This run uses the ASAP7 PDK with modified .lib files. The gates' delay, capacitance and power values were changed, so the results differ from those of the original ASAP7. The other PDK files (.lef, .gds, wire RC) are unchanged.

==> src/rtl/bec_la_host_if.sv <==
// Logic-analyzer bus between the BEC host sequencer and the controller.
// la_drv feeds the controller's la_data_in; la_mon carries its la_data_out back.
interface bec_la_host_if;
    logic [127:0] la_drv;
    logic [127:0] la_mon;

    modport master (output la_drv, input la_mon);
    modport slave  (input la_drv, output la_mon);
endinterface

==> src/rtl/bec_la_host.sv <==
// Host-side sequencer for the BEC LA operand/result protocol: arms write mode, pushes 14
// operand half-words, starts the core, polls for completion, reads wout/zout, releases.
module bec_la_host #(
    parameter int unsigned ACK_TIMEOUT  = 64,
    parameter int unsigned PROC_TIMEOUT = 2**20,
    parameter int unsigned ARM_CYCLES   = 2
) (
    input  logic               clk,
    input  logic               rst,
    input  logic               start,
    input  logic [162:0]       w1,
    input  logic [162:0]       z1,
    input  logic [162:0]       w2,
    input  logic [162:0]       z2,
    input  logic [162:0]       inv_w0,
    input  logic [162:0]       d,
    input  logic [162:0]       key,
    bec_la_host_if.master      la,
    output logic [162:0]       wout,
    output logic [162:0]       zout,
    output logic               busy,
    output logic               done,
    output logic               err,
    output logic [1:0]         err_code
);

    localparam int unsigned OP_W      = 163;
    localparam int unsigned LO_W      = 82;
    localparam int unsigned NUM_OPS   = 7;
    localparam int unsigned NUM_WORDS = 14;
    localparam int unsigned SEL_W     = 14;
    localparam int unsigned TMO_A     = (ACK_TIMEOUT > ARM_CYCLES) ? ACK_TIMEOUT : ARM_CYCLES;
    localparam int unsigned TMO_MAX   = (PROC_TIMEOUT > TMO_A) ? PROC_TIMEOUT : TMO_A;
    localparam int unsigned CNT_W     = $clog2(TMO_MAX + 1);

    localparam logic [15:0] CMD_ARM  = 16'hAB30;
    localparam logic [15:0] CMD_GO   = 16'hAB41;
    localparam logic [15:0] CMD_POLL = 16'hAB00;
    localparam logic [15:0] CMD_RD1  = 16'hAB04;
    localparam logic [15:0] CMD_RD2  = 16'hAB08;
    localparam logic [15:0] CMD_RD3  = 16'hAB0C;
    localparam logic [15:0] CMD_REL  = 16'hAB50;

    localparam logic [7:0] TAG_POLL = 8'hC4;
    localparam logic [7:0] TAG_RD1  = 8'hC8;
    localparam logic [7:0] TAG_RD2  = 8'hCC;
    localparam logic [7:0] TAG_RD3  = 8'hD0;

    localparam logic [1:0] ERR_ACK  = 2'b01;
    localparam logic [1:0] ERR_PROC = 2'b10;
    localparam logic [1:0] ERR_COLL = 2'b11;

    typedef enum logic [3:0] {
        S_IDLE, S_ARM, S_WRITE, S_GO, S_POLL, S_RD1, S_RD2, S_RD3, S_RELEASE
    } state_e;

    state_e                          state_q, state_d;
    logic [3:0]                      k_q, k_d;
    logic [CNT_W-1:0]                cnt_q, cnt_d;
    logic [NUM_OPS-1:0][OP_W-1:0]    ops_q, ops_d;
    logic [OP_W-1:0]                 wout_q, wout_d;
    logic [OP_W-1:0]                 zout_q, zout_d;
    logic                            busy_q, busy_d;
    logic                            done_q, done_d;
    logic                            err_q, err_d;
    logic [1:0]                      err_code_q, err_code_d;
    logic [127:0]                    la_drv_q, la_drv_d;

    logic [7:0]                      tag;
    logic                            ack_tmo, proc_tmo, arm_done, wr_ack;
    logic                            abort;
    logic [1:0]                      abort_code;
    logic [3:0]                      nxt_k;
    logic [LO_W-1:0]                 nxt_word;
    logic                            nxt_collide;
    logic                            unused_mon;

    // Half-word k (1-based): odd k is the hi half of operand (k-1)/2, even k the lo half.
    function automatic logic [LO_W-1:0] word_of(input logic [NUM_OPS-1:0][OP_W-1:0] ops,
                                                input logic [3:0] k);
        logic [3:0]      idx;
        logic [OP_W-1:0] op;
        idx = (k - 4'd1) >> 1;
        if (idx > 4'(NUM_OPS - 1)) idx = 4'(NUM_OPS - 1);
        op = ops[idx];
        if (k[0]) return {1'b0, op[OP_W-1:LO_W]};
        return op[LO_W-1:0];
    endfunction

    function automatic logic [SEL_W-1:0] therm(input logic [3:0] k);
        logic [SEL_W-1:0] t;
        for (int unsigned i = 0; i < SEL_W; i++) t[i] = (4'(i) < k);
        return t;
    endfunction

    assign tag        = la.la_mon[127:120];
    assign ack_tmo    = (cnt_q == CNT_W'(ACK_TIMEOUT - 1));
    assign proc_tmo   = (cnt_q == CNT_W'(PROC_TIMEOUT - 1));
    assign arm_done   = (cnt_q == CNT_W'(ARM_CYCLES - 1));
    assign wr_ack     = (k_q == 4'(NUM_WORDS)) ? (la.la_mon[127:122] == 6'b011110)
                                               : (la.la_mon[125:122] == k_q);
    assign unused_mon = ^{la.la_mon[121:114], la.la_mon[31:0]};

    // Next-state, capture and registered-output computation.
    always_comb begin
        state_d    = state_q;
        k_d        = k_q;
        ops_d      = ops_q;
        wout_d     = wout_q;
        zout_d     = zout_q;
        busy_d     = busy_q;
        done_d     = 1'b0;
        err_d      = err_q;
        err_code_d = err_code_q;
        abort      = 1'b0;
        abort_code = 2'b00;

        // The word about to be driven is screened so its cmd overlap can never read as GO.
        nxt_k       = (state_q == S_WRITE && k_q != 4'(NUM_WORDS)) ? k_q + 4'd1 : 4'd1;
        nxt_word    = word_of(ops_q, nxt_k);
        nxt_collide = (nxt_word[31:16] == CMD_GO);

        case (state_q)
            S_IDLE: begin
                if (start && !done_q) begin
                    ops_d      = {key, d, inv_w0, z2, w2, z1, w1};
                    err_d      = 1'b0;
                    err_code_d = 2'b00;
                    busy_d     = 1'b1;
                    k_d        = 4'd0;
                    state_d    = S_ARM;
                end
            end
            S_ARM: begin
                if (arm_done) begin
                    if (nxt_collide) begin
                        abort      = 1'b1;
                        abort_code = ERR_COLL;
                    end else begin
                        k_d     = nxt_k;
                        state_d = S_WRITE;
                    end
                end
            end
            S_WRITE: begin
                if (wr_ack) begin
                    if (k_q == 4'(NUM_WORDS)) begin
                        state_d = S_GO;
                    end else if (nxt_collide) begin
                        abort      = 1'b1;
                        abort_code = ERR_COLL;
                    end else begin
                        k_d = nxt_k;
                    end
                end else if (ack_tmo) begin
                    abort      = 1'b1;
                    abort_code = ERR_ACK;
                end
            end
            S_GO: begin
                if (arm_done) state_d = S_POLL;
            end
            S_POLL: begin
                if (tag == TAG_POLL) begin
                    wout_d[162:82] = la.la_mon[112:32];
                    state_d        = S_RD1;
                end else if (proc_tmo) begin
                    abort      = 1'b1;
                    abort_code = ERR_PROC;
                end
            end
            S_RD1: begin
                if (tag == TAG_RD1) begin
                    wout_d[81:0] = la.la_mon[113:32];
                    state_d      = S_RD2;
                end else if (ack_tmo) begin
                    abort      = 1'b1;
                    abort_code = ERR_ACK;
                end
            end
            S_RD2: begin
                if (tag == TAG_RD2) begin
                    zout_d[162:82] = la.la_mon[112:32];
                    state_d        = S_RD3;
                end else if (ack_tmo) begin
                    abort      = 1'b1;
                    abort_code = ERR_ACK;
                end
            end
            S_RD3: begin
                if (tag == TAG_RD3) begin
                    zout_d[81:0] = la.la_mon[113:32];
                    state_d      = S_RELEASE;
                end else if (ack_tmo) begin
                    abort      = 1'b1;
                    abort_code = ERR_ACK;
                end
            end
            S_RELEASE: begin
                if (la.la_mon[127:122] == 6'd0) begin
                    done_d  = 1'b1;
                    busy_d  = 1'b0;
                    state_d = S_IDLE;
                end else if (ack_tmo) begin
                    abort      = 1'b1;
                    abort_code = ERR_ACK;
                end
            end
            default: state_d = S_IDLE;
        endcase

        if (abort) begin
            state_d    = S_IDLE;
            k_d        = 4'd0;
            busy_d     = 1'b0;
            err_d      = 1'b1;
            err_code_d = abort_code;
        end

        // Every state (and every new write word) starts its own timeout window.
        if (state_d != state_q || k_d != k_q || state_q == S_IDLE) cnt_d = '0;
        else                                                        cnt_d = cnt_q + CNT_W'(1);

        la_drv_d = '0;
        case (state_d)
            S_ARM:     la_drv_d[31:16] = CMD_ARM;
            S_WRITE: begin
                la_drv_d[95:82] = therm(k_d);
                la_drv_d[81:0]  = word_of(ops_q, k_d);
            end
            S_GO:      la_drv_d[31:16] = CMD_GO;
            S_POLL:    la_drv_d[31:16] = CMD_POLL;
            S_RD1:     la_drv_d[31:16] = CMD_RD1;
            S_RD2:     la_drv_d[31:16] = CMD_RD2;
            S_RD3:     la_drv_d[31:16] = CMD_RD3;
            S_RELEASE: la_drv_d[31:16] = CMD_REL;
            default:   la_drv_d = '0;
        endcase
    end

    always_ff @(posedge clk or posedge rst) begin
        if (rst) begin
            state_q    <= S_IDLE;
            k_q        <= '0;
            cnt_q      <= '0;
            ops_q      <= '0;
            wout_q     <= '0;
            zout_q     <= '0;
            busy_q     <= 1'b0;
            done_q     <= 1'b0;
            err_q      <= 1'b0;
            err_code_q <= 2'b00;
            la_drv_q   <= '0;
        end else begin
            state_q    <= state_d;
            k_q        <= k_d;
            cnt_q      <= cnt_d;
            ops_q      <= ops_d;
            wout_q     <= wout_d;
            zout_q     <= zout_d;
            busy_q     <= busy_d;
            done_q     <= done_d;
            err_q      <= err_d;
            err_code_q <= err_code_d;
            la_drv_q   <= la_drv_d;
        end
    end

    assign la.la_drv = la_drv_q;
    assign wout      = wout_q;
    assign zout      = zout_q;
    assign busy      = busy_q;
    assign done      = done_q;
    assign err       = err_q;
    assign err_code  = err_code_q;

endmodule

==> src/flat_wrapper.sv <==
// flat-port wrapper written by rule: the top's interface ports become plain ports
module bec_la_host_flat 
#(
    parameter int unsigned ACK_TIMEOUT  = 64,
    parameter int unsigned PROC_TIMEOUT = 2**20,
    parameter int unsigned ARM_CYCLES   = 2
)
  (clk, rst, start, w1, z1, w2, z2, inv_w0, d, key, wout, zout, busy, done, err, err_code, la_la_drv, la_la_mon);
  bec_la_host_if la_i ();
  input  logic clk;
  input  logic rst;
  input  logic start;
  input  logic [162:0] w1;
  input  logic [162:0] z1;
  input  logic [162:0] w2;
  input  logic [162:0] z2;
  input  logic [162:0] inv_w0;
  input  logic [162:0] d;
  input  logic [162:0] key;
  output logic [162:0] wout;
  output logic [162:0] zout;
  output logic busy;
  output logic done;
  output logic err;
  output logic [1:0] err_code;
  output wire logic [$bits(la_i.la_drv)-1:0] la_la_drv;
  input wire logic [$bits(la_i.la_mon)-1:0] la_la_mon;
  assign la_la_drv = la_i.la_drv;
  assign la_i.la_mon = la_la_mon;
  bec_la_host #(.ACK_TIMEOUT(ACK_TIMEOUT), .PROC_TIMEOUT(PROC_TIMEOUT), .ARM_CYCLES(ARM_CYCLES)) u_core (.clk(clk), .rst(rst), .start(start), .w1(w1), .z1(z1), .w2(w2), .z2(z2), .inv_w0(inv_w0), .d(d), .key(key), .la(la_i), .wout(wout), .zout(zout), .busy(busy), .done(done), .err(err), .err_code(err_code));
endmodule
==> config.mk <==
export PLATFORM = asap7
export DESIGN_NAME = bec_la_host_flat
export DESIGN_NICKNAME = d
export VERILOG_FILES = /design/src/rtl/bec_la_host_if.sv /design/src/rtl/bec_la_host.sv /design/src/flat_wrapper.sv
export SDC_FILE = /design/constraint.sdc
export NUM_CORES = 2
export LEC_CHECK = 0
export BC_NLDM_LIB_FILES = /design/modified/asap7sc7p5t_AO_RVT_FF_nldm_211120.lib /design/modified/asap7sc7p5t_INVBUF_RVT_FF_nldm_220122.lib /design/modified/asap7sc7p5t_OA_RVT_FF_nldm_211120.lib /design/modified/asap7sc7p5t_SIMPLE_RVT_FF_nldm_211120.lib /design/modified/asap7sc7p5t_SEQ_RVT_FF_nldm_220123.lib
export BUFFER_PORTS_ARGS = -buffer_cell BUFx2_ASAP7_75t_R
export CAP_MARGIN = 20
export CORE_AREA = 1 1 58.8 59
export CORNER = BC
export DETAILED_ROUTE_END_ITERATION = 6
export DIE_AREA = 0 0 59.8 60
export MAX_ROUTING_LAYER = M5
export PLACE_DENSITY = 0.54
export SKIP_LAST_GASP = 1
export SYNTH_ARGS = -nofsm -noshare
export SYNTH_HDL_FRONTEND = slang
export SYNTH_SLANG_ARGS = --single-unit
==> constraint.sdc <==
# times in ps, capacitances in fF
create_clock -name clk -period 12420 [get_ports clk]
set_clock_uncertainty 5 [all_clocks]
set_input_delay 621 -clock clk [delete_from_list [all_inputs] [get_ports clk]]
set_output_delay 621 -clock clk [all_outputs]
set_load 1 [all_outputs]
==> asap7_excerpts/config.mk <==
# From asap7/config.mk (excerpt)
# A value set with ?= is a default, which the design's own settings replace.
export DONT_USE_CELLS          = *x1p*_ASAP7* *xp*_ASAP7*
export DONT_USE_CELLS          += SDF* ICG*
export MIN_ROUTING_LAYER       ?= M2
export MIN_CLK_ROUTING_LAYER   ?= M4
export MAX_ROUTING_LAYER       ?= M7
==> asap7_excerpts/tech.lef <==
# From asap7/lef/asap7_tech_1x_201209.lef (excerpt)
LAYER M1
  TYPE ROUTING ;
  DIRECTION VERTICAL ;
  PITCH 0.036 ;
  WIDTH 0.018 ;
END M1
LAYER M2
  TYPE ROUTING ;
  DIRECTION HORIZONTAL ;
  WIDTH 0.018 ;
  PITCH 0.045 0.036 ;
END M2
LAYER M3
  TYPE ROUTING ;
  DIRECTION VERTICAL ;
  PITCH 0.036 ;
  WIDTH 0.018 ;
END M3
LAYER M4
  TYPE ROUTING ;
  DIRECTION HORIZONTAL ;
  PITCH 0.048 ;
  WIDTH 0.024 ;
END M4
LAYER M5
  TYPE ROUTING ;
  DIRECTION VERTICAL ;
  PITCH 0.048 ;
  WIDTH 0.024 ;
END M5
LAYER M6
  TYPE ROUTING ;
  DIRECTION HORIZONTAL ;
  PITCH 0.064 ;
  WIDTH 0.032 ;
END M6
LAYER M7
  TYPE ROUTING ;
  DIRECTION VERTICAL ;
  PITCH 0.064 ;
  WIDTH 0.032 ;
  TYPE ROUTING ;
  DIRECTION VERTICAL ;
END M7
# From asap7/lef/asap7sc7p5t_28_R_1x_220121a.lef (excerpt)
SITE asap7sc7p5t
  CLASS CORE ;
  SIZE 0.054 BY 0.270 ;
END asap7sc7p5t
==> asap7_excerpts/setRC.tcl <==
# From asap7/setRC.tcl (excerpt)
# kohm/um and fF/um, for estimates until the routed wires are extracted.
set_layer_rc -layer M2 -resistance 4.62311E-02 -capacitance 1.84542E-01
set_layer_rc -layer M3 -resistance 3.63251E-02 -capacitance 1.53955E-01
set_layer_rc -layer M4 -resistance 2.03083E-02 -capacitance 1.89434E-01
set_layer_rc -layer M5 -resistance 1.93005E-02 -capacitance 1.71593E-01
set_layer_rc -layer M6 -resistance 1.18619E-02 -capacitance 1.76146E-01
set_layer_rc -layer M7 -resistance 1.25311E-02 -capacitance 1.47030E-01
set_wire_rc -signal -resistance 3.23151E-02 -capacitance 1.73323E-01
set_wire_rc -clock -resistance 5.13971E-02 -capacitance 1.44549E-01
==> asap7_excerpts/modified/cells.lib <==
/* modified .lib (not the original values) */
/* An excerpt, not the whole library; the values are the modified ones that the flow read. It holds,
   for a selection of cell families, the type with the most instances after synthesis. Some cells of
   the worst setup path after synthesis are included. Some of that path's arcs have their delay
   table, with only the index points near the path's slews and loads. Of an arc's conditions, only
   those that set its delay on the path are kept. The other tables are samples, cut to their first
   index points. Units and nominal conditions, the same in each file, are given once. Everything
   else is left out. */
/* /design/modified/asap7sc7p5t_AO_RVT_FF_nldm_211120.lib (modified) */
library (asap7sc7p5t_AO_RVT_FF_nldm_211120) {
  delay_model : table_lookup;
  capacitive_load_unit (1,ff);
  leakage_power_unit : "1pW";
  time_unit : "1ps";
  voltage_unit : "1V";
  input_threshold_pct_fall : 50;
  input_threshold_pct_rise : 50;
  nom_voltage : 0.77;
  output_threshold_pct_fall : 50;
  output_threshold_pct_rise : 50;
  slew_lower_threshold_pct_fall : 10;
  slew_lower_threshold_pct_rise : 10;
  slew_upper_threshold_pct_fall : 90;
  slew_upper_threshold_pct_rise : 90;
  lu_table_template (delay_template_7x7_x1) {
    variable_1 : input_net_transition;
    variable_2 : total_output_net_capacitance;
  }
  cell (AO21x1_ASAP7_75t_R) {
    area : 0.08748;
    leakage_power () {
      value : 53.3098;
    }
    pin (Y) {
      direction : output;
      function : "(A1 * A2) + (B)";
    }
    pin (A1) {
      direction : input;
      capacitance : 0.570407;
      rise_capacitance : 0.570407;
      fall_capacitance : 0.562669;
    }
    pin (A2) {
      direction : input;
      capacitance : 0.583439;
      rise_capacitance : 0.583439;
      fall_capacitance : 0.583281;
    }
    pin (B) {
      direction : input;
      capacitance : 0.583706;
      rise_capacitance : 0.576673;
      fall_capacitance : 0.583706;
    }
  }
  cell (AO33x2_ASAP7_75t_R) {
    area : 0.1458;
    pin (Y) {
      direction : output;
      function : "(A1 * A2 * A3) + (B1 * B2 * B3)";
      timing () {
        related_pin : "B1";
        timing_sense : positive_unate;
        timing_type : combinational;
        when : "(A1 * A2 * !A3 * B2 * B3)";
        cell_fall (delay_template_7x7_x1) {
          index_1 ("10, 20");
          index_2 ("1.44, 2.88, 5.76");
          values ( \
            "50.6714, 55.9404, 64.3904", \
            "55.7238, 60.9844, 69.4471" \
          );
        }
      }
    }
    pin (A1) {
      direction : input;
      capacitance : 0.502184;
      rise_capacitance : 0.497682;
      fall_capacitance : 0.502184;
    }
    pin (A2) {
      direction : input;
      capacitance : 0.442952;
      rise_capacitance : 0.442952;
      fall_capacitance : 0.440479;
    }
    pin (A3) {
      direction : input;
      capacitance : 0.473696;
      rise_capacitance : 0.473696;
      fall_capacitance : 0.47052;
    }
    pin (B1) {
      direction : input;
      capacitance : 0.533012;
      rise_capacitance : 0.532636;
      fall_capacitance : 0.533012;
    }
    pin (B2) {
      direction : input;
      capacitance : 0.479405;
      rise_capacitance : 0.479405;
      fall_capacitance : 0.473103;
    }
    pin (B3) {
      direction : input;
      capacitance : 0.499076;
      rise_capacitance : 0.499076;
      fall_capacitance : 0.491994;
    }
  }
}
/* /design/modified/asap7sc7p5t_INVBUF_RVT_FF_nldm_220122.lib (modified) */
library (asap7sc7p5t_INVBUF_RVT_FF_nldm_211120) {
  lu_table_template (delay_template_7x7_x1) {
    variable_1 : input_net_transition;
    variable_2 : total_output_net_capacitance;
  }
  cell (BUFx2_ASAP7_75t_R) {
    area : 0.0729;
    leakage_power () {
      value : 104.374;
    }
    pin (Y) {
      direction : output;
      function : "A";
      timing () {
        related_pin : "A";
        timing_sense : positive_unate;
        timing_type : combinational;
        cell_fall (delay_template_7x7_x1) {
          index_1 ("5, 10, 20");
          index_2 ("2.88, 5.76");
          values ( \
            "18.2584, 22.7226", \
            "20.1768, 24.6066", \
            "23.8439, 28.2769" \
          );
        }
      }
    }
    pin (A) {
      direction : input;
      capacitance : 0.565501;
      rise_capacitance : 0.565501;
      fall_capacitance : 0.565172;
    }
  }
  cell (INVx1_ASAP7_75t_R) {
    area : 0.04374;
    leakage_power () {
      value : 19.2436;
    }
    pin (Y) {
      direction : output;
      function : "!A";
      timing () {
        related_pin : "A";
        timing_sense : negative_unate;
        timing_type : combinational;
        cell_rise (delay_template_7x7_x1) {
          index_1 ("5, 10");
          index_2 ("0.72, 1.44");
          values ( \
            "9.11207, 12.5768", \
            "11.7051, 15.5272" \
          );
        }
      }
    }
    pin (A) {
      direction : input;
      capacitance : 0.587996;
      rise_capacitance : 0.587963;
      fall_capacitance : 0.587996;
    }
  }
}
/* /design/modified/asap7sc7p5t_OA_RVT_FF_nldm_211120.lib (modified) */
library (asap7sc7p5t_OA_RVT_FF_nldm_211120) {
  lu_table_template (delay_template_7x7_x1) {
    variable_1 : input_net_transition;
    variable_2 : total_output_net_capacitance;
  }
  power_lut_template (power_template_7x7_x1) {
    variable_1 : input_transition_time;
    variable_2 : total_output_net_capacitance;
  }
  cell (OA21x2_ASAP7_75t_R) {
    area : 0.10206;
    leakage_power () {
      value : 114.841;
    }
    pin (Y) {
      direction : output;
      function : "(A1 * B) + (A2 * B)";
      timing () {
        related_pin : "B";
        timing_sense : positive_unate;
        timing_type : combinational;
        when : "(A1 * !A2)";
        cell_rise (delay_template_7x7_x1) {
          index_1 ("10, 20");
          index_2 ("2.88, 5.76");
          values ( \
            "24.2162, 29.6024", \
            "26.4171, 31.8076" \
          );
        }
      }
      internal_power () {
        related_pin : "B";
        when : "(!A1 * A2)";
        rise_power (power_template_7x7_x1) {
          index_1 ("5, 10");
          index_2 ("1.44, 2.88, 5.76");
          values ( \
            "0.170247, 0.178126, 0.186905", \
            "0.165621, 0.172977, 0.182223" \
          );
        }
      }
    }
    pin (A1) {
      direction : input;
      capacitance : 0.618357;
      rise_capacitance : 0.61012;
      fall_capacitance : 0.618357;
    }
    pin (A2) {
      direction : input;
      capacitance : 0.64849;
      rise_capacitance : 0.64849;
      fall_capacitance : 0.648421;
    }
    pin (B) {
      direction : input;
      capacitance : 0.636321;
      rise_capacitance : 0.636321;
      fall_capacitance : 0.629252;
    }
  }
}
/* /design/modified/asap7sc7p5t_SIMPLE_RVT_FF_nldm_211120.lib (modified) */
library (asap7sc7p5t_SIMPLE_RVT_FF_nldm_250407) {
  lu_table_template (delay_template_7x7) {
    variable_1 : input_net_transition;
    variable_2 : total_output_net_capacitance;
  }
  power_lut_template (power_template_7x7) {
    variable_1 : input_transition_time;
    variable_2 : total_output_net_capacitance;
  }
  cell (AND2x2_ASAP7_75t_R) {
    area : 0.08748;
    cell_leakage_power : 106.926;
    leakage_power () {
      value : 106.926;
    }
    pin (Y) {
      direction : output;
      function : "(A * B)";
    }
    pin (A) {
      direction : input;
      capacitance : 0.458077;
      rise_capacitance : 0.458077;
      fall_capacitance : 0.448931;
    }
    pin (B) {
      direction : input;
      capacitance : 0.467379;
      rise_capacitance : 0.466673;
      fall_capacitance : 0.467379;
    }
  }
  cell (AND3x1_ASAP7_75t_R) {
    area : 0.08748;
    pin (Y) {
      direction : output;
      function : "(A * B * C)";
      timing () {
        related_pin : "B";
        timing_sense : positive_unate;
        timing_type : combinational;
        cell_rise (delay_template_7x7) {
          index_1 ("5, 10, 20");
          index_2 ("0.72, 1.44");
          values ( \
            "20.4625, 23.6399", \
            "21.6167, 24.785", \
            "23.8867, 27.0727" \
          );
        }
      }
    }
    pin (A) {
      direction : input;
      capacitance : 0.529191;
      rise_capacitance : 0.528462;
      fall_capacitance : 0.529191;
    }
    pin (B) {
      direction : input;
      capacitance : 0.496082;
      rise_capacitance : 0.496082;
      fall_capacitance : 0.487034;
    }
    pin (C) {
      direction : input;
      capacitance : 0.522788;
      rise_capacitance : 0.522788;
      fall_capacitance : 0.513117;
    }
  }
  cell (NAND2x1_ASAP7_75t_R) {
    area : 0.08748;
    cell_leakage_power : 69.3717;
    leakage_power () {
      value : 69.3717;
    }
    pin (Y) {
      direction : output;
      function : "(!A) + (!B)";
      timing () {
        related_pin : "B";
        timing_sense : negative_unate;
        timing_type : combinational;
        cell_rise (delay_template_7x7) {
          index_1 ("10, 20, 40");
          index_2 ("1.44, 2.88, 5.76");
          values ( \
            "19.6345, 27.5026, 42.8264", \
            "25.4232, 34.1843, 49.5364", \
            "33.6402, 45.1418, 63.1353" \
          );
        }
      }
      internal_power () {
        related_pin : "B";
        rise_power (power_template_7x7) {
          index_1 ("5, 10");
          index_2 ("0.72, 1.44, 2.88");
          values ( \
            "0.3341, 0.365279, 0.393807", \
            "0.304719, 0.33177, 0.363234" \
          );
        }
      }
    }
    pin (A) {
      direction : input;
      capacitance : 1.20846;
      rise_capacitance : 1.20846;
      fall_capacitance : 1.17075;
    }
    pin (B) {
      direction : input;
      capacitance : 1.21022;
      rise_capacitance : 1.20841;
      fall_capacitance : 1.21022;
    }
  }
  cell (NOR2x1_ASAP7_75t_R) {
    area : 0.08748;
    cell_leakage_power : 46.7904;
    leakage_power () {
      value : 46.7904;
    }
    pin (Y) {
      direction : output;
      function : "(!A * !B)";
      timing () {
        related_pin : "A";
        timing_sense : negative_unate;
        timing_type : combinational;
        cell_fall (delay_template_7x7) {
          index_1 ("10, 20, 40");
          index_2 ("0.72, 1.44");
          values ( \
            "14.1526, 17.1619", \
            "17.9834, 21.7982", \
            "23.1489, 28.1691" \
          );
        }
      }
    }
    pin (A) {
      direction : input;
      capacitance : 1.22017;
      rise_capacitance : 1.17908;
      fall_capacitance : 1.22017;
    }
    pin (B) {
      direction : input;
      capacitance : 1.23669;
      rise_capacitance : 1.23669;
      fall_capacitance : 1.2345;
    }
  }
  cell (OR3x1_ASAP7_75t_R) {
    area : 0.08748;
    cell_leakage_power : 47.3244;
    leakage_power () {
      value : 47.3244;
    }
    pin (Y) {
      direction : output;
      function : "(A) + (B) + (C)";
    }
    pin (A) {
      direction : input;
      capacitance : 0.542567;
      rise_capacitance : 0.542567;
      fall_capacitance : 0.541548;
    }
    pin (B) {
      direction : input;
      capacitance : 0.508945;
      rise_capacitance : 0.499212;
      fall_capacitance : 0.508945;
    }
    pin (C) {
      direction : input;
      capacitance : 0.536402;
      rise_capacitance : 0.525525;
      fall_capacitance : 0.536402;
    }
  }
  cell (OR5x1_ASAP7_75t_R) {
    area : 0.11664;
    pin (Y) {
      direction : output;
      function : "(A) + (B) + (C) + (D) + (E)";
      timing () {
        related_pin : "E";
        timing_sense : positive_unate;
        timing_type : combinational;
        cell_fall (delay_template_7x7) {
          index_1 ("5, 10, 20");
          index_2 ("0.72, 1.44");
          values ( \
            "59.5507, 65.5516", \
            "61.13, 67.116", \
            "63.8788, 69.8695" \
          );
        }
      }
    }
    pin (A) {
      direction : input;
      capacitance : 0.470892;
      rise_capacitance : 0.470892;
      fall_capacitance : 0.469312;
    }
    pin (B) {
      direction : input;
      capacitance : 0.433657;
      rise_capacitance : 0.4242;
      fall_capacitance : 0.433657;
    }
    pin (C) {
      direction : input;
      capacitance : 0.431993;
      rise_capacitance : 0.422077;
      fall_capacitance : 0.431993;
    }
    pin (D) {
      direction : input;
      capacitance : 0.43233;
      rise_capacitance : 0.421644;
      fall_capacitance : 0.43233;
    }
    pin (E) {
      direction : input;
      capacitance : 0.466169;
      rise_capacitance : 0.454802;
      fall_capacitance : 0.466169;
    }
  }
  cell (TIEHIx1_ASAP7_75t_R) {
    area : 0.04374;
    cell_leakage_power : 0.501611;
    leakage_power () {
      value : 0.501611;
    }
    pin (H) {
      direction : output;
      function : "1";
    }
  }
  cell (XOR2x2_ASAP7_75t_R) {
    area : 0.16038;
    cell_leakage_power : 159.297;
    leakage_power () {
      value : 159.297;
    }
    pin (Y) {
      direction : output;
      function : "(A * !B) + (!A * B)";
      timing () {
        related_pin : "B";
        timing_sense : non_unate;
        timing_type : combinational;
        cell_rise (delay_template_7x7) {
          index_1 ("5, 10");
          index_2 ("1.44, 2.88");
          values ( \
            "47.9877, 53.2765", \
            "51.292, 56.596" \
          );
        }
      }
    }
    pin (A) {
      direction : input;
      capacitance : 0.936076;
      rise_capacitance : 0.863596;
      fall_capacitance : 0.936076;
    }
    pin (B) {
      direction : input;
      capacitance : 1.01684;
      rise_capacitance : 1.01684;
      fall_capacitance : 1.01069;
    }
  }
}
/* /design/modified/asap7sc7p5t_SEQ_RVT_FF_nldm_220123.lib (modified) */
library (asap7sc7p5t_SEQ_RVT_FF_nldm_220123) {
  lu_table_template (delay_template_7x7) {
    variable_1 : input_net_transition;
    variable_2 : total_output_net_capacitance;
  }
  power_lut_template (passive_power_template_7x1) {
    variable_1 : input_transition_time;
  }
  cell (DFFASRHQNx1_ASAP7_75t_R) {
    area : 0.37908;
    leakage_power () {
      value : 167.79;
    }
    pin (QN) {
      direction : output;
      function : "IQN";
      timing () {
        related_pin : "CLK";
        timing_sense : non_unate;
        timing_type : rising_edge;
        cell_rise (delay_template_7x7) {
          index_1 ("5, 10, 20");
          index_2 ("0.72, 1.44, 2.88");
          values ( \
            "58.3714, 63.9518, 73.1625", \
            "60.7652, 66.3616, 75.5768", \
            "65.0435, 70.6405, 79.8549" \
          );
        }
      }
    }
    pin (CLK) {
      direction : input;
      capacitance : 0.457868;
      rise_capacitance : 0.457868;
      fall_capacitance : 0.457692;
      internal_power () {
        when : "(!D * !RESETN * !SETN * !QN)";
        rise_power (passive_power_template_7x1) {
          index_1 ("5, 10");
          values ( \
            "0.351225, 0.346143" \
          );
        }
      }
    }
    pin (D) {
      direction : input;
      capacitance : 0.56732;
      rise_capacitance : 0.56732;
      fall_capacitance : 0.564665;
    }
    pin (RESETN) {
      direction : input;
      capacitance : 0.730647;
      rise_capacitance : 0.730647;
      fall_capacitance : 0.728276;
    }
    pin (SETN) {
      direction : input;
      capacitance : 1.05966;
      rise_capacitance : 1.05752;
      fall_capacitance : 1.05966;
    }
    ff (IQN,IQNN) {
      clear : "!SETN";
      clocked_on : "CLK";
      next_state : "!D";
      preset : "!RESETN";
    }
  }
}
The following results are with the modified .lib, not the original.
# The excerpt's cells in the synthesized netlist
[synth_cell_usage]
columns = ["cell_type", "count", "area_um2"]
rows = [
  ["NAND2x1", 1680, 146.966],
  ["OA21x2", 1651, 168.501],
  ["DFFASRHQNx1", 1597, 605.391],
  ["INVx1", 744, 32.543],
  ["BUFx2", 589, 42.938],
  ["AO21x1", 277, 24.232],
  ["OR3x1", 200, 17.496],
  ["AND2x2", 198, 17.321],
  ["AND3x1", 153, 13.384],
  ["AO33x2", 70, 10.206],
  ["NOR2x1", 25, 2.187],
  ["OR5x1", 13, 1.516],
  ["XOR2x2", 7, 1.123],
  ["TIEHIx1", 1, 0.044],
  ["types not in the excerpt (32)", 782, 98.648],
  ["all cells", 7987, 1182.496],
]

# Worst setup path after synthesis, arc by arc
# OpenSTA, ideal clock, no wires.
[synth_launch]
path_kind = "input port to flip-flop"
input_arrival_ps = 621.0
[synth_arcs]
columns = ["cell_type", "pins", "edge_in_out", "in_slew_ps", "fanout", "load_fF", "cell_delay_ps", "out_arrival_ps"]
rows = [
  ["XOR2x2", "B to Y", "fall to rise", 0.0, 1, 0.50, 41.2, 662.2],
  ["AND3x1", "B to Y", "rise to rise", 13.0, 1, 0.64, 21.9, 684.2],
  ["OA21x2", "B to Y", "rise to rise", 10.6, 4, 2.91, 24.4, 708.6],
  ["NOR2x1", "A to Y", "rise to fall", 16.0, 1, 0.65, 16.1, 724.6],
  ["OA21x2", "A2 to Y", "fall to fall", 16.6, 3, 2.40, 26.9, 751.6],
  ["AO21x1", "A2 to Y", "fall to fall", 13.2, 1, 0.47, 26.6, 778.2],
  ["OR5x1", "E to Y", "fall to fall", 12.7, 2, 1.06, 64.7, 842.9],
  ["OA211x2", "B to Y", "fall to fall", 25.3, 1, 0.57, 37.4, 880.3],
  ["BUFx2", "A to Y", "fall to fall", 11.1, 6, 5.11, 24.0, 904.3],
  ["OR2x2", "A to Y", "fall to fall", 18.4, 1, 0.40, 33.9, 938.2],
  ["AO22x1", "B1 to Y", "fall to fall", 15.1, 2, 1.78, 43.1, 981.3],
  ["NAND2x1", "B to Y", "fall to rise", 23.8, 9, 5.21, 49.1, 1030.3],
  ["BUFx2", "A to Y", "rise to rise", 87.0, 10, 9.03, 43.6, 1073.9],
  ["AOI211x1", "A2 to Y", "rise to fall", 36.2, 1, 0.51, 32.9, 1106.8],
  ["OR3x1", "B to Y", "fall to fall", 37.1, 1, 0.53, 46.8, 1153.6],
  ["AO33x2", "B1 to Y", "fall to fall", 15.6, 1, 0.56, 50.3, 1203.9],
]
[synth_path_end]
arrival_ps = 1203.9
t_required_ps = 12403.0
setup_slack_ps = 11199.0

The following results are with the modified .lib, not the original.
==> impl_metrics.prom <==
# TYPE chip_impl_metric gauge
chip_impl_metric{name="pwr-share-seq",unit=""} 0.396
chip_impl_metric{name="grt_util_m3",unit=""} 0.2539
chip_impl_metric{name="synthArstFlopShare",unit=""} 1.000
chip_impl_info{name="worstSetupEndpoint",value="u_core.la.la_drv[63]"} 1
chip_impl_info{name="path_class",value="in -> reg"} 1
chip_impl_metric{name="clock_sinks",unit=""} 1597
chip_impl_metric{name="rrSetupSlack",unit="ps"} 10875
chip_impl_metric{name="max_stage_delay",unit="ps"} 187
chip_impl_metric{name="netSwitchingPower",unit="W"} 0.0003486
chip_impl_info{name="cts_tree",value="built"} 1
chip_impl_info{name="grt_setup_unrepaired",value="false"} 1
chip_impl_metric{name="powerDensity",unit="mW/mm2"} 673.1
chip_impl_metric{name="flop_and_latch_count_out_of_synthesis",unit=""} 1597
chip_impl_info{name="critPathCaptureType",value="flop"} 1
chip_impl_metric{name="start_util",unit=""} 0.3545
chip_impl_info{name="min-delay-start",value="u_core.cnt_q[14]"} 1
chip_impl_metric{name="preCtsSetupSlack",unit="ps"} 10695
chip_impl_metric{name="finalNetCount",unit=""} 12110
chip_impl_metric{name="number_of_max_capacitance_violations_reported",unit=""} 0
chip_impl_metric{name="util_after_layout",unit=""} 0.4230
chip_impl_metric{name="synthDistinctLibCells",unit=""} 46
chip_impl_metric{name="overflow",unit=""} 0
chip_impl_metric{name="crit_cells",unit=""} 16
chip_impl_metric{name="netlist_area",unit="mm2"} 0.001182
chip_impl_info{name="cts-root-buf",value="BUFx16f_ASAP7_75t_R"} 1
chip_impl_info{name="hold_class",value="reg -> reg"} 1
chip_impl_metric{name="final_min_period_over_clock_period",unit=""} 0.1318
chip_impl_metric{name="antenna_left",unit=""} 0
chip_impl_metric{name="global_route_wire_length_before_repair",unit="mm"} 58.31
chip_impl_metric{name="final.min_clock_period",unit="ps"} 1637
chip_impl_info{name="cpLargestDelayFamily",value="simple AND/OR/NAND/NOR gates"} 1
chip_impl_metric{name="dr.first_iter.drc_count",unit=""} 2277
chip_impl_metric{name="pin_count_of_the_biggest_net_entering_global_routing",unit=""} 148
chip_impl_metric{name="drt_pre_antenna_iters",unit=""} 4
chip_impl_metric{name="rows",unit=""} 214
chip_impl_metric{name="setup_viol",unit=""} 0
chip_impl_metric{name="final-seq-area",unit="um2"} 605.4
chip_impl_metric{name="critPathRequiredTime",unit="ps"} 12514
chip_impl_metric{name="die_height",unit="um"} 60
chip_impl_metric{name="worst_r2r_path_depth",unit=""} 16
chip_impl_info{name="grt_most_used_layer",value="M2"} 1
chip_impl_info{name="timing.rr.end",value="u_core.la.la_drv[63]"} 1
chip_impl_metric{name="comb_power_share",unit=""} 0.447
chip_impl_metric{name="timing.final.hold_violations",unit=""} 0
chip_impl_metric{name="synth-compound-area-share",unit=""} 0.2397
chip_impl_metric{name="gr-usage-all-layers",unit=""} 0.1803
chip_impl_metric{name="final_layout_size_suffix_gt1_frac",unit=""} 0.3865
chip_impl_metric{name="clock_power_share",unit=""} 0.157
chip_impl_metric{name="area_taken_by_multi_input_logic_gates",unit="um2"} 497.4
chip_impl_metric{name="cts_max_level",unit=""} 3
chip_impl_metric{name="ys_seq_area_frac",unit=""} 0.5120
chip_impl_info{name="layout.cells.most_common_list",value="1678 x NAND2x1_ASAP7_75t_R, 1665 x BUFx2_ASAP7_75t_R, 1651 x OA21x2_ASAP7_75t_R, 1597 x DFFASRHQNx1_ASAP7_75t_R, 1597 x TIEHIx1_ASAP7_75t_R"} 1
chip_impl_metric{name="cellLeakagePower",unit="nW"} 727.4
chip_impl_info{name="main_flop_type_after_synthesis",value="DFFASRHQNx1_ASAP7_75t_R"} 1
chip_impl_info{name="largest_family_of_logic_cells_by_synthesized_area",value="compound AO/OA/AOI/OAI gates"} 1
chip_impl_metric{name="worst-path-buf-inv",unit=""} 6
chip_impl_metric{name="m4_usage",unit=""} 0.08268
chip_impl_metric{name="growth_of_design_area_from_synthesis_to_finish",unit="%"} 19.31
chip_impl_metric{name="grt_pass1_vias",unit=""} 78050
chip_impl_metric{name="drc_errors",unit=""} 0
chip_impl_metric{name="timing.final.ws_setup",unit="ps"} 10783
chip_impl_metric{name="totalNegativeSetupSlack",unit="ps"} 0
chip_impl_metric{name="switching_share",unit=""} 0.3671
chip_impl_metric{name="post_layout_nonfiller_instances",unit=""} 11550
chip_impl_metric{name="numPortBuffers",unit=""} 1660
chip_impl_metric{name="cp.arrival",unit="ps"} 1731
chip_impl_metric{name="power.internal",unit="W"} 0.0006003
chip_impl_info{name="cp_slowest_cell",value="OR3x4_ASAP7_75t_R"} 1
chip_impl_metric{name="wl_per_cell",unit="um"} 3.745
chip_impl_info{name="timing.rr.start",value="u_core.state_q[0]"} 1
chip_impl_metric{name="fmax",unit="MHz"} 610.9
chip_impl_metric{name="post-place-cells",unit=""} 11380
chip_impl_metric{name="parity_gate_share_of_the_synthesized_area_counting_xor_and_xnor_cells",unit=""} 0.001492
chip_impl_metric{name="finalWeightedCongestion",unit=""} 0.6777
chip_impl_metric{name="die-area",unit="mm2"} 0.003588
chip_impl_metric{name="postCtsHoldBufs",unit=""} 0
chip_impl_metric{name="timing_max_transition_violations_final",unit=""} 77
chip_impl_metric{name="worst-path-max-fanout",unit=""} 76
chip_impl_metric{name="cts_buffers",unit=""} 92
chip_impl_metric{name="worstSkewPairLatency",unit="ps"} 120
chip_impl_metric{name="antenna-diode-count",unit=""} 0
chip_impl_metric{name="cts_repair_resize_count",unit=""} 0
chip_impl_metric{name="postSynthAreaPerCell",unit="um2"} 0.1481
chip_impl_info{name="outcome",value="finished with violations"} 1
chip_impl_metric{name="io_pins",unit=""} 1731
chip_impl_metric{name="avgViaCountPerCell",unit=""} 7.844
chip_impl_metric{name="design.core.area",unit="mm2"} 0.003335
chip_impl_info{name="cp_cell_sequence",value="BUFx2, INVx1, AND5x2, OR4x1, AND3x1, OA211x2, OR3x1, INVx1, OR3x2, OR3x4, BUFx3, BUFx6f, BUFx3, OA211x2, OR3x1, AO33x2"} 1
chip_impl_metric{name="sum_of_routed_wire_length_over_all_layers",unit="mm"} 43.26
chip_impl_metric{name="yosysWarnings",unit=""} 1
chip_impl_metric{name="die_x",unit="um"} 59.80
chip_impl_info{name="violations",value="slew limit"} 1
chip_impl_metric{name="final.fill_count",unit=""} 16940
chip_impl_metric{name="dp_hpwl",unit="mm"} 32.27
chip_impl_metric{name="cts.repair_timing.setup_buffer_count",unit=""} 0
chip_impl_info{name="worst_setup_path_start_kind",value="input port"} 1
chip_impl_info{name="final_common_cell",value="NAND2x1_ASAP7_75t_R"} 1
chip_impl_metric{name="synth_fa_ha_area_frac",unit=""} 0
chip_impl_metric{name="via_count",unit=""} 90590
chip_impl_metric{name="global_route.usage.m2",unit=""} 0.2991
chip_impl_metric{name="post_synth_inst_count",unit=""} 7987
chip_impl_metric{name="share_of_synthesized_cell_area_in_and_or_nand_and_nor_gates",unit=""} 0.1788
chip_impl_info{name="critical_path.startpoint",value="la_la_mon[122]"} 1
chip_impl_metric{name="ir_worst_vdd",unit="V"} 0.0002267
chip_impl_metric{name="worstMarginPinSlew",unit="ps"} 398.6
chip_impl_metric{name="cts_max_path_bufs",unit=""} 4
chip_impl_metric{name="max-slew-margin-rel",unit=""} -0.2458
chip_impl_metric{name="path_clk_slew",unit="ps"} 15
per-layer routing:
| layer | wire (um) | share of wire |
|---|---|---|
| M2 | 14790 | 0.34 |
| M3 | 18970 | 0.44 |
| M4 | 6681 | 0.15 |
| M5 | 2814 | 0.065 |
| M6 | 0 | 0 |
| M7 | 0 | 0 |
cells in the mapped netlist, drive strengths merged, types with 13 or more instances:
| library cell | instances | area share |
|---|---|---|
| OA211 | 260 | 0.026 |
| BUF | 641 | 0.040 |
| OR2 | 25 | 0.0018 |
| OAI21 | 161 | 0.016 |
| OR4 | 24 | 0.0021 |
| AND3 | 153 | 0.011 |
| NOR2 | 25 | 0.0018 |
| OA21 | 1651 | 0.14 |
| DFFASRHQN | 1597 | 0.51 |
| NAND2 | 1684 | 0.12 |
| OR5 | 13 | 0.0013 |
| AO21 | 277 | 0.020 |
| OR3 | 201 | 0.015 |
| AND5 | 23 | 0.0023 |
| AND2 | 198 | 0.015 |
| AO33 | 70 | 0.0086 |
| AOI211 | 84 | 0.012 |
| AND4 | 42 | 0.0036 |
| INV | 745 | 0.028 |
layout make-up:
| cell class | count | area share |
|---|---|---|
| Clock buffer | 123 | 0.03168 |
| Clock inverter | 41 | 0.003720 |
| Inverter | 745 | 0.02317 |
| Multi-Input combinational cell | 5002 | 0.3526 |
| Sequential cell | 1597 | 0.4291 |
| Tap cell | 644 | 0.01331 |
| Tie cell | 1629 | 0.05051 |
| Timing Repair Buffer | 1769 | 0.09593 |
kinds of logic (layout without fill, tap and decap cells):
logic type	count (synthesis)	after routing
flip-flops	1597	1597
XOR/XNOR	11	11
other	2	1629
AND/OR/NAND/NOR	2389	2389
AO/OA/AOI/OAI	2602	2602
buffers and inverters	1386	2678
tightest hold or removal path, stage by stage (launching register included):
cell,delay (ps)
DFFASRHQNx1_ASAP7_75t_R,72
OAI21x1_ASAP7_75t_R,10
AND3x1_ASAP7_75t_R,17
registers in the layout (all words and copies together), names as in the netlist:
register	cells
u_core.cnt_q	21
u_core.la.la_drv	96
u_core.done	1
u_core.busy	1
u_core.wout	163
u_core.err_code	2
u_core.zout	163
u_core.k_q	4
u_core.ops_q	1141
u_core.err	1
u_core.state_q	4
how the worst min path moves through the flow:
stage / to / slack, ps / depth (start not counted)
5_1_grt: u_core.cnt_q[14] / 75 / 2
4_1_cts: u_core.cnt_q[14] / 73 / 2
3_3_place_gp: u_core.cnt_q[14] / 69 / 2
6_report: u_core.cnt_q[14] / 73 / 2
2_1_floorplan: u_core.cnt_q[14] / 67 / 2
3_5_place_dp: u_core.cnt_q[14] / 73 / 2
metrics by stage:
stage	area [um2]	power [W]	hold WS (ps)
5_1_grt	1411	0.0009785	74.83
4_1_cts	1408	0.0009462	73.24
3_5_place_dp	1358	0.0007986	72.58
3_3_place_gp	1358	0.0007964	69.22
2_1_floorplan	1254	0.0007838	66.77
6_report	1411	0.0009497	73.50
power groups by stage:
| stage | registers, W | clock network (W) | logic [W] |
|---|---|---|---|
| 2_1_floorplan | 0.000434 | 0 | 0.000350 |
| 4_1_cts | 0.000375 | 0.000150 | 0.000421 |
| 3_3_place_gp | 0.000380 | 0 | 0.000417 |
| 3_5_place_dp | 0.000380 | 0 | 0.000419 |
| 6_report | 0.000376 | 0.000149 | 0.000425 |
| 5_1_grt | 0.000379 | 0.000156 | 0.000443 |
Power figures use the tool's default switching activity.
